<file path="config.mk">
export PLATFORM = ihp-sg13g2
export DESIGN_NAME = alu_arbiter
export DESIGN_NICKNAME = d
export VERILOG_FILES = /design/src/rtl/alu_arbiter.sv
export SDC_FILE = /design/constraint.sdc
export NUM_CORES = 1
export LEC_CHECK = 0
export ABC_AREA = 1
export BUFFER_PORTS_ARGS = -buffer_cell sg13g2_buf_4
export CAP_MARGIN = 20
export CORE_MARGIN = 35
export CORE_UTILIZATION = 40
export CTS_CLUSTER_SIZE = 6
export DETAILED_ROUTE_END_ITERATION = 7
export HOLD_SLACK_MARGIN = 0.05
export PLACE_DENSITY = 0.7
export SYNTH_ARGS = -nofsm -noshare
export SYNTH_HDL_FRONTEND = slang
export SYNTH_SLANG_ARGS = --single-unit
export TNS_END_PERCENT = 100
</file>
<file path="constraint.sdc">
create_clock -name CLK -period 2.44 [get_ports CLK]
set_input_delay 0.244 -clock CLK [delete_from_list [all_inputs] [get_ports CLK]]
set_output_delay 0.244 -clock CLK [all_outputs]
set_load 0.05 [all_outputs]
</file>
<file path="src/rtl/alu_arbiter.sv">
// Round-robin arbiter and sequencer sharing one combinational ALU
// between two requesters, with a registered response channel.
module alu_arbiter #(
  parameter int DW  = 32,
  parameter int OPW = 4
) (
  input  logic           CLK,
  input  logic           RST,
  input  logic           REQ_A_VALID,
  output logic           REQ_A_READY,
  input  logic [DW-1:0]  REQ_A_OP1,
  input  logic [DW-1:0]  REQ_A_OP2,
  input  logic [OPW-1:0] REQ_A_OP,
  input  logic           REQ_B_VALID,
  output logic           REQ_B_READY,
  input  logic [DW-1:0]  REQ_B_OP1,
  input  logic [DW-1:0]  REQ_B_OP2,
  input  logic [OPW-1:0] REQ_B_OP,
  output logic [DW-1:0]  ALU_OP1,
  output logic [DW-1:0]  ALU_OP2,
  output logic [OPW-1:0] ALU_OP,
  input  logic [DW-1:0]  ALU_OPS,
  input  logic           ALU_ZF,
  output logic           RSP_VALID,
  input  logic           RSP_READY,
  output logic           RSP_ID,
  output logic [DW-1:0]  RSP_OPS,
  output logic           RSP_ZF,
  output logic           RSP_ERR
);

  localparam logic [1:0] S_IDLE = 2'd0;
  localparam logic [1:0] S_EXEC = 2'd1;
  localparam logic [1:0] S_RESP = 2'd2;

  localparam logic [OPW-1:0] OP_ZERO = OPW'(6);
  localparam logic [OPW-1:0] OP_DIV  = OPW'(5);
  localparam logic [OPW-1:0] OP_XOR  = OPW'(15);
  localparam logic [OPW-1:0] OP_LAST = OPW'(7);

  logic [1:0]     state_q, state_d;
  logic [DW-1:0]  op1_q, op1_d;
  logic [DW-1:0]  op2_q, op2_d;
  logic [OPW-1:0] op_q, op_d;
  logic           id_q, id_d;
  logic           last_q, last_d;
  logic [DW-1:0]  rsp_ops_q, rsp_ops_d;
  logic           rsp_zf_q, rsp_zf_d;
  logic           rsp_err_q, rsp_err_d;
  logic           rsp_id_q, rsp_id_d;

  logic idle;
  logic gnt_b;
  logic accept;
  logic bad_code;
  logic div_zero;
  logic err;

  // Grant selection; ready is held low while reset is asserted
  always_comb begin
    idle   = !RST && (state_q == S_IDLE);
    gnt_b  = REQ_B_VALID && (!REQ_A_VALID || !last_q);
    accept = idle && (REQ_A_VALID || REQ_B_VALID);
    REQ_A_READY = idle && REQ_A_VALID && !gnt_b;
    REQ_B_READY = idle && gnt_b;
  end

  // Rejected codes: 8..14 are unsupported, divide needs a nonzero divisor
  always_comb begin
    bad_code = (op_q > OP_LAST) && (op_q != OP_XOR);
    div_zero = (op_q == OP_DIV) && (op2_q == '0);
    err      = bad_code || div_zero;
  end

  // Next-state and capture logic
  always_comb begin
    state_d   = state_q;
    op1_d     = op1_q;
    op2_d     = op2_q;
    op_d      = op_q;
    id_d      = id_q;
    last_d    = last_q;
    rsp_ops_d = rsp_ops_q;
    rsp_zf_d  = rsp_zf_q;
    rsp_err_d = rsp_err_q;
    rsp_id_d  = rsp_id_q;
    case (state_q)
      S_IDLE: begin
        if (accept) begin
          state_d = S_EXEC;
          op1_d   = gnt_b ? REQ_B_OP1 : REQ_A_OP1;
          op2_d   = gnt_b ? REQ_B_OP2 : REQ_A_OP2;
          op_d    = gnt_b ? REQ_B_OP : REQ_A_OP;
          id_d    = gnt_b;
          last_d  = gnt_b;
        end
      end
      S_EXEC: begin
        state_d   = S_RESP;
        rsp_ops_d = err ? '0 : ALU_OPS;
        rsp_zf_d  = err ? 1'b0 : ALU_ZF;
        rsp_err_d = err;
        rsp_id_d  = id_q;
      end
      S_RESP: begin
        if (RSP_READY) state_d = S_IDLE;
      end
      default: state_d = S_IDLE;
    endcase
  end

  // State registers, cleared immediately by reset
  always_ff @(posedge CLK or posedge RST) begin
    if (RST) begin
      state_q   <= S_IDLE;
      op1_q     <= '0;
      op2_q     <= '0;
      op_q      <= '0;
      id_q      <= 1'b0;
      last_q    <= 1'b1;
      rsp_ops_q <= '0;
      rsp_zf_q  <= 1'b0;
      rsp_err_q <= 1'b0;
      rsp_id_q  <= 1'b0;
    end else begin
      state_q   <= state_d;
      op1_q     <= op1_d;
      op2_q     <= op2_d;
      op_q      <= op_d;
      id_q      <= id_d;
      last_q    <= last_d;
      rsp_ops_q <= rsp_ops_d;
      rsp_zf_q  <= rsp_zf_d;
      rsp_err_q <= rsp_err_d;
      rsp_id_q  <= rsp_id_d;
    end
  end

  // ALU sees the real code only while executing
  always_comb begin
    ALU_OP1   = op1_q;
    ALU_OP2   = op2_q;
    ALU_OP    = (state_q == S_EXEC) ? op_q : OP_ZERO;
    RSP_VALID = (state_q == S_RESP);
    RSP_ID    = rsp_id_q;
    RSP_OPS   = rsp_ops_q;
    RSP_ZF    = rsp_zf_q;
    RSP_ERR   = rsp_err_q;
  end

endmodule
</file>
==> flow_metrics.tcl, run 1 <==
set metrics [dict create \
    synth_top_area_share_pct 54.27 \
    wl_um 30620 \
    io_pins 280 \
    cp-start-kind "register" \
    synth_nets 756 \
    syn_to_final_growth_pct 49.54 \
    insertedDiodeCount 0 \
    fmax_mhz 608.7 \
    drt-vias-per-instance 5.477 \
    wl_per_cell_um 33.50 \
    maxCapViolCount 0 \
    postCtsHoldBufs 0 \
    multiInputGateArea_sq_um 3799 \
    ys_warn_count 1 \
    die_area_sq_um 50800 \
    layout_common_cells "buf_4 (279), nand2_1 (150), dfrbpq_1 (107)" \
    drt_first_pass_iters 4 \
    setup_viol 0 \
    instances_no_fill 914 \
    cts_setup_buffers 0 \
    clockBufferDepth 2 \
    final_common_cell "buf_4" \
    netlist_area_sq_um 9658 \
    fill_cells 1201 \
    setup_tns_ns 0 \
    drt_first_iter_violations 268 \
    finalHoldViolations 0 \
    pre_cts_ws_ns 0.9068 \
    cts.clk_slew.worst_paths_ns 0.03 \
    finalCritPeriodShare_pct 67.33 \
    synthTopCellsByArea "dfrbpq_1 (54%), nand2_1 (11%), nor2b_1 (6.6%)" \
    avgSynthCellArea_sq_um 16.59 \
    netlist_instances 582 \
    status "finished, violations left" \
    nets 1085 \
    worstMarginPinSlew_ns 0.2468 \
    antenna_found_initial 0 \
    ir_drop_mv 13.23 \
    seq_area_frac_synth_pct 54.27 \
    critical_path.max_stage_delay_ns 0.20 \
    relSlewSlack_pct 90.16 \
    pwr_density_cell_nw_per_um2 601.8 \
    end_kind "output pin" \
    path_class "register to output pin" \
    drv_fanout 1 \
    ant_nets 0 \
    grtUsageTotal_pct 7.809 \
    min_period_ns 1.643 \
    placed_cells 892 \
    cp_max_fo 8 \
    row_count 40 \
    grt-ovfl-total 0 \
    finalMaxSlewViolations 0 \
    regArea_sq_um 5242 \
    violations "max-fanout violations" \
    clk_latency_ns 0.30 \
    initial_core_util_pct 41.20 \
    vias 5006 \
    numCtsBuffers 17 \
    cts_root_buffer "buf_8" \
    finClkSkew_ns 0.004845 \
    tapCellCount 0 \
    die_width_um 225.4 \
    rsz0062_at_grt "no" \
    grt_pass1_vias 5345 \
    cts_resized 0 \
    grt_max_degree 17 \
    setup_ws_ns 0.7971 \
    synth.distinct_cells 21 \
    worstPathArrival_ns 1.40 \
    drc_errors 0 \
    drive_above_1_share_pct 37.86 \
    port_buffers 279 \
    dp_hpwl_um 27060 \
    gp_congestion 0.6059 \
    cp_slowest_cell "buf_1" \
    final_util_pct 61.61 \
    hp-class "input pin to register" \
    path_cells "nor3_2 > o21ai_1 > buf_1 > nor2_2 > buf_1 > buf_4" \
    synth_top_cell_by_area "dfrbpq_1" \
    required_ns 2.20 \
    crit_path_frequent_cell "buf_1" \
    cts_num_sinks 107 \
    cts_max_level 4 \
    cts_tree "built" \
    die_y_um 225.4 \
    grt_pass1_wl_um 43150 \
    p_leak_nw 692.1 \
    core_area_sq_um 23440 \
    yosys_register_bits 107 \
]
==> per-layer routing <==
layer	part of all wire, %	wire length, um	up-vias	GRT usage, %
Metal4	1.1	322	0	0
Metal5	0	0	-	0
Metal2	51	15730	2290	18.48
Metal1	-	-	2655	-
Metal3	48	14570	61	13.25
==> flip-flops by register name, summed over array words and instances, names as in the netlist <==
register,cells
state_q,2
ALU_OP1,32
ALU_OP2,32
id_q,1
op_q,4
RSP_ERR,1
RSP_OPS,32
RSP_ID,1
RSP_ZF,1
last_q,1
==> worst max-delay path, delay by kind of cell, from the launching register on <==
kind            cells  cell delay [ns]
compound gates      1             0.09
simple gates        2             0.28
flops               1             0.19
buf+inv             3             0.53
==> synthesized netlist by cell type <==
cell and number:
nor3_2 2, buf_8 11, a21oi_1 68, a21o_1 2, nor2_1 9, nor2_2 11, inv_1 8, dfrbpq_1 107
mux2_1 1, nor2b_2 2, or3_1 1, nand2_1 150, nand3_1 35, nand2_2 4, nand2b_1 2, o21ai_1 38
a21oi_2 30, buf_4 8, buf_1 6, nor2b_1 70, buf_2 17
==> metrics by stage <==
stage | total power [W] | area (sq um) | hold slack (ns)
6_report | 0.008691 | 14440 | 0.1174
3_3_place_gp | 0.007216 | 13670 | 0.2821
2_1_floorplan | 0.005863 | 9658 | 0.2769
5_1_grt | 0.009084 | 14440 | 0.09937
4_1_cts | 0.008780 | 14440 | 0.1029
3_5_place_dp | 0.007274 | 13670 | 0.2853
==> final timing paths <==
kind | cells after the start | end | slack [ns] | from
min in group asynchronous | 2 | RSP_OPS[12] | 0.25 | RST
setup reg to reg | 8 | ALU_OP2[29] | 1.02 | state_q[1]
setup / recovery | 6 | REQ_A_READY | 0.80 | state_q[1]
hold reg to reg | 2 | ALU_OP1[8] | 0.29 | ALU_OP1[8]
max in group asynchronous | 5 | ALU_OP2[18] | 1.40 | RST
hold / removal | 2 | state_q[1] | 0.12 | RSP_READY
==> report_power, final <==
group          switching (W)  internal [W]
combinational        0.00215       0.00128
sequential          0.000340       0.00343
clock               0.000496      0.000987
==> cells by family after synthesis <==
logic type             after synthesis  share of synthesized area [%]
AND/OR/NAND/NOR                    286                          24.42
AO/OA/AOI/OAI                      138                          14.73
flip-flops                         107                          54.27
buffers and inverters               50                          6.387
multiplexers                         1                         0.1879
==> final cells by class <==
cell class,count,area share (%)
sequential,107,36.29
clock buffer,17,5.188
timing repair buffer,352,31.72
clock inverter,5,0.1884
inverter,8,0.3015
multi-input combinational,425,26.31
Power figures use the tool's default switching activity.
==> run 2: changes to the inputs <==
PLACE_DENSITY = 0.67   (was 0.7)
clock period = 1.6 ns   (was 2.44 ns; I/O delays follow)
==> run 2 against run 1 <==
Effect of this change:
- the flow still finishes with violations (max-fanout violations)
- first-iteration DRC count decreased by 6.7%
- register-to-register slack worse by 0.93 ns
- largest cell class is now buffers
- utilization increased by 4.4 points
- global-route usage up 0.34 points
- clock power increased by 53%
- critical endpoint is now ALU_OP1[29]
- highest routed layer unchanged
- worst hold slack worse by 0.058 ns
- critical path type is now register to register
- critical path depth grew 3
- cell count is 7.7% higher
- sequential power rose by 53%
- total power up 56%
==> flow_metrics.tcl, run 2 (synthesized netlist as in run 1, its figures left out) <==
set metrics [dict create \
    min_period_ns 1.510 \
    drt_first_iter_violations 250 \
    grtUsageTotal_pct 8.145 \
    tapCellCount 0 \
    ant_nets 0 \
    end_kind "register" \
    worstMarginPinSlew_ns 0.2479 \
    vias 5258 \
    finalHoldViolations 0 \
    drc_errors 0 \
    gp_congestion 0.6060 \
    final_common_cell "buf_4" \
    final_util_pct 66.04 \
    finClkSkew_ns 0.006129 \
    syn_to_final_growth_pct 60.30 \
    clk_latency_ns 0.30 \
    worstPathArrival_ns 1.69 \
    grtUsagemetal3_pct 13.46 \
    instances_no_fill 984 \
    wl_per_cell_um 32.57 \
    critical_path.max_stage_delay_ns 0.40 \
    cts_num_sinks 107 \
    antenna_found_initial 0 \
    relSlewSlack_pct 90.11 \
    grt_max_degree 17 \
    maxCapViolCount 0 \
    cp-start-kind "register" \
    violations "max-fanout violations" \
    drt-vias-per-instance 5.343 \
    cp_max_fo 8 \
    p_leak_nw 649.9 \
    row_count 40 \
    cts.clk_slew.worst_paths_ns 0.03 \
    use_metal2_pct 19.71 \
    core_area_sq_um 23440 \
    drive_above_1_share_pct 36.89 \
    drv_fanout 1 \
    ir_drop_mv 11.42 \
    dp_hpwl_um 27110 \
    die_width_um 225.4 \
    clockBufferDepth 2 \
    critical-path-top-delay-family "buffers and inverters" \
    cts_tree "built" \
    insertedDiodeCount 0 \
    critPathBufInv 5 \
    grt-ovfl-total 0 \
    layout_common_cells "buf_4 (284), nand2_1 (150), dfrbpq_1 (107)" \
    power_w 0.01355 \
    hp-class "input pin to register" \
    setup_viol 0 \
    finalMaxSlewViolations 0 \
    status "finished, violations left" \
    numCtsBuffers 17 \
    finalCritPeriodShare_pct 94.39 \
    cts_max_level 4 \
    placed_cells 908 \
    drt_first_pass_iters 4 \
    path_class "register to register" \
    cp_slowest_cell "dlygate4sd3_1" \
    wl_um 32050 \
    die_area_sq_um 50800 \
    port_buffers 279 \
    nets 1155 \
    grt.busiest_layer "Metal2" \
    fmax_mhz 662.1 \
    grt_pass1_vias 5583 \
    io_pins 280 \
    initial_core_util_pct 41.20 \
    required_ns 1.78 \
    pwr_density_cell_nw_per_um2 875.2 \
    gr-usage-metal4_pct 0 \
    cts_root_buffer "buf_8" \
    grt_pass1_wl_um 45160 \
    die_y_um 225.4 \
    path_cells "nor3_2 > o21ai_1 > buf_4 > buf_1 > buf_4 > buf_1 > nand2_1 > nand3_1 > dlygate4sd3_1" \
    worst_hold_slack_ns 0.05931 \
]
-- run 2: changes by cell type in the layout (fill, tap and decap cells not counted), moves of 3 or more --
cell | before | now
dlygate4sd3_1 | 0 | 52
buf_2 | 1 | 11
buf_4 | 279 | 284
buf_1 | 72 | 75
-- run 2: cell type report --
type	instances	area (sq um)
fill	1126	7960
timing repair buffer	422	5616
sequential	107	5242
multi-input combinational	425	3803
clock buffer	17	749.3
inverter	8	45.36
clock inverter	5	27.22
-- run 2: power breakdown --
part | switching [W] | internal [W]
sequential | 0.000519 | 0.00523
clock | 0.000762 | 0.00151
combinational | 0.00336 | 0.00218
total | 0.00464 | 0.00891
-- run 2: worst reg2reg max path: stages, from the launching register on --
cell	delay [ns]
dfrbpq_1	0.20
nor3_2	0.11
o21ai_1	0.13
buf_4	0.13
buf_1	0.10
buf_4	0.10
buf_1	0.09
nand2_1	0.05
nand3_1	0.09
dlygate4sd3_1	0.40
-- run 2: final timing paths --
kind,start,slack (ns),to,depth (start not counted)
min in group asynchronous,RST,0.25,ALU_OP1[25],3
setup reg to reg,state_q[1],0.09,ALU_OP1[29],9
setup / recovery,state_q[1],0.09,ALU_OP1[29],9
max in group asynchronous,RST,0.95,ALU_OP1[9],5
hold / removal,REQ_A_OP2[4],0.06,ALU_OP2[4],3
hold reg to reg,ALU_OP1[15],0.29,ALU_OP1[15],2
-- run 2: per-stage QoR --
| stage | instance area [sq um] | setup slack, ns | TNS, ns |
|---|---|---|---|
| final | 15480 | 0.08969 | 0 |
| after global routing | 15480 | -0.01732 | -0.02974 |
| after CTS | 15410 | 0.02904 | 0 |
| after detailed placement | 13810 | 0.2571 | 0 |
| after global placement | 13810 | 0.3866 | 0 |
| after floorplan | 9660 | 0.2954 | 0 |
-- run 2: repair_timing --
| action | CTS | global route |
|---|---|---|
| setup buffers | 0 | 2 |
| hold buffers | 50 | 2 |
| endpoints found under the setup margin | 0 | 11 |
| hold endpoints to repair | 37 | 2 |
| gates resized for setup | 0 | 8 |
-- run 2: per-layer routing --
metal,share of wire (%),vias to the layer above,wire (um)
Metal5,0,-,0
Metal4,1.7,0,539
Metal3,46,54,14860
Metal2,52,2411,16650
Metal1,-,2793,-
==> run 3: changes to the inputs <==
clock period = 1.8 ns   (was 1.6 ns; I/O delays follow)
==> run 3 against run 2 <==
Effect of this change:
- the flow still finishes with violations (max-fanout violations)
- fmax shrank 6.7%
- critical path depth is the same
- register-to-register slack gained 0.09 ns
- critical path type unchanged
==> flow_metrics.tcl, run 3 (synthesized netlist as in run 1, its figures left out) <==
set metrics [dict create \
    worstPathArrival_ns 1.80 \
    pwr_density_cell_nw_per_um2 803.5 \
    drt_first_iter_violations 246 \
    port_buffers 279 \
    clk_latency_ns 0.30 \
    wl_per_cell_um 33.16 \
    p_leak_nw 685.4 \
    maxCapViolCount 0 \
    ant_nets 0 \
    cts_max_level 4 \
    finalCritPeriodShare_pct 89.92 \
    row_count 40 \
    cp-start-kind "register" \
    grt-ovfl-total 0 \
    grtUsageTotal_pct 7.934 \
    die_width_um 225.4 \
    end_kind "register" \
    core_area_sq_um 23440 \
    die_area_sq_um 50800 \
    die_y_um 225.4 \
    syn_to_final_growth_pct 52.15 \
    gp_congestion 0.6076 \
    final_util_pct 62.69 \
    drc_errors 0 \
    initial_core_util_pct 41.20 \
    grt_pass1_wl_um 43880 \
    required_ns 1.99 \
    drt-vias-per-instance 5.378 \
    worstMarginPinSlew_ns 0.3163 \
    antenna_found_initial 0 \
    tapCellCount 0 \
    r2r_setup_slack_ns 0.18 \
    wl_metal3_um 14560 \
    violations "max-fanout violations" \
    io_pins 280 \
    drive_above_1_share_pct 37.55 \
    cts_tree "built" \
    drt_first_pass_iters 4 \
    grt_pass1_vias 5383 \
    route.metal4.wl_um 456 \
    vias 5012 \
    finalMaxSlewViolations 0 \
    metal2_length_um 15890 \
    cts_num_sinks 107 \
    cp_max_fo 8 \
    cts_setup_buffers 0 \
    rsz0062_at_grt "no" \
    finalHoldViolations 0 \
    min_period_ns 1.619 \
    setup_viol 0 \
    ir_drop_mv 15.13 \
    clockBufferDepth 2 \
    wl_um 30900 \
    cts_root_buffer "buf_8" \
    insertedDiodeCount 0 \
    relSlewSlack_pct 87.39 \
    drv_fanout 1 \
    finClkSkew_ns 0.01207 \
    layout_common_cells "buf_4 (280), nand2_1 (150), dfrbpq_1 (107)" \
    fmax_mhz 617.8 \
    hp-class "input pin to register" \
    numCtsBuffers 17 \
    final_common_cell "buf_4" \
    grt_max_degree 17 \
    setup_tns_ns 0 \
    path_class "register to register" \
    dp_hpwl_um 27130 \
    fill_cells 1178 \
    nets 1103 \
    status "finished, violations left" \
    cts.clk_slew.worst_paths_ns 0.03 \
]
[run 3: changes by cell type in the layout (fill, tap and decap cells not counted)]
cell and delta:
buf_4 -4, buf_2 -8, nor2_1 +1, nor2_2 -1
dlygate4sd3_1 -40
[run 3: power breakdown]
group          internal, W  switching (W)
Clock              0.00134       0.000664
Sequential         0.00465       0.000458
Combinational      0.00177        0.00293
Total              0.00776        0.00405
[run 3: cell type report]
| type | count | area [sq um] | area share [%] |
|---|---|---|---|
| Timing Repair Buffer | 370 | 4832 | 32.88 |
| Clock buffer | 17 | 749.3 | 5.099 |
| Multi-Input combinational cell | 425 | 3799 | 25.86 |
| Sequential cell | 107 | 5242 | 35.67 |
| Inverter | 8 | 45.36 | 0.3087 |
| Clock inverter | 5 | 27.22 | 0.1852 |
[run 3: critical path: stages, from the launching register on]
cell and delay [ns]:
dfrbpq_1 0.19, nor3_2 0.10, o21ai_1 0.16, buf_4 0.14
nor2_2 0.10, buf_2 0.15, buf_1 0.17, nand2_1 0.08
nand3_1 0.04, dlygate4sd3_1 0.36
[run 3: what timing repair did]
action,4_1_cts,5_1_grt
resized for setup,0,0
hold buffers,4,8
hold endpoints to repair,4,7
[run 3: routing by layer]
metal / up-vias / GRT usage (%) / share of wire, %
Metal1: 2694 / - / -
Metal2: 2267 / 18.63 / 51
Metal3: 51 / 13.51 / 47
Metal4: 0 / 0.08368 / 1.5
Metal5: - / 0 / 0
[run 3: path summary, 6_finish.rpt]
path | from | to | depth (start not counted)
worst max-delay path | state_q[1] | ALU_OP2[8] | 9
worst min-delay path | REQ_A_OP[1] | op_q[1] | 3
worst max register to register | state_q[1] | ALU_OP2[8] | 9
worst min register to register | ALU_OP1[26] | ALU_OP1[26] | 2
max in group asynchronous | RST | ALU_OP2[13] | 4
min in group asynchronous | RST | ALU_OP1[23] | 2
[run 3: metrics by stage]
stage	instances	hold WS (ns)	area (sq um)	power, W	setup WS, ns
global placement	898	0.2822	13720	0.009812	0.4495
detailed placement	898	0.2839	13720	0.009878	0.3844
finish	932	0.07058	14690	0.01181	0.1814
CTS	924	0.05442	14560	0.01191	0.2555
floorplan	582	0.2614	9660	0.007934	0.4754
global route	932	0.04835	14690	0.01235	0.04848
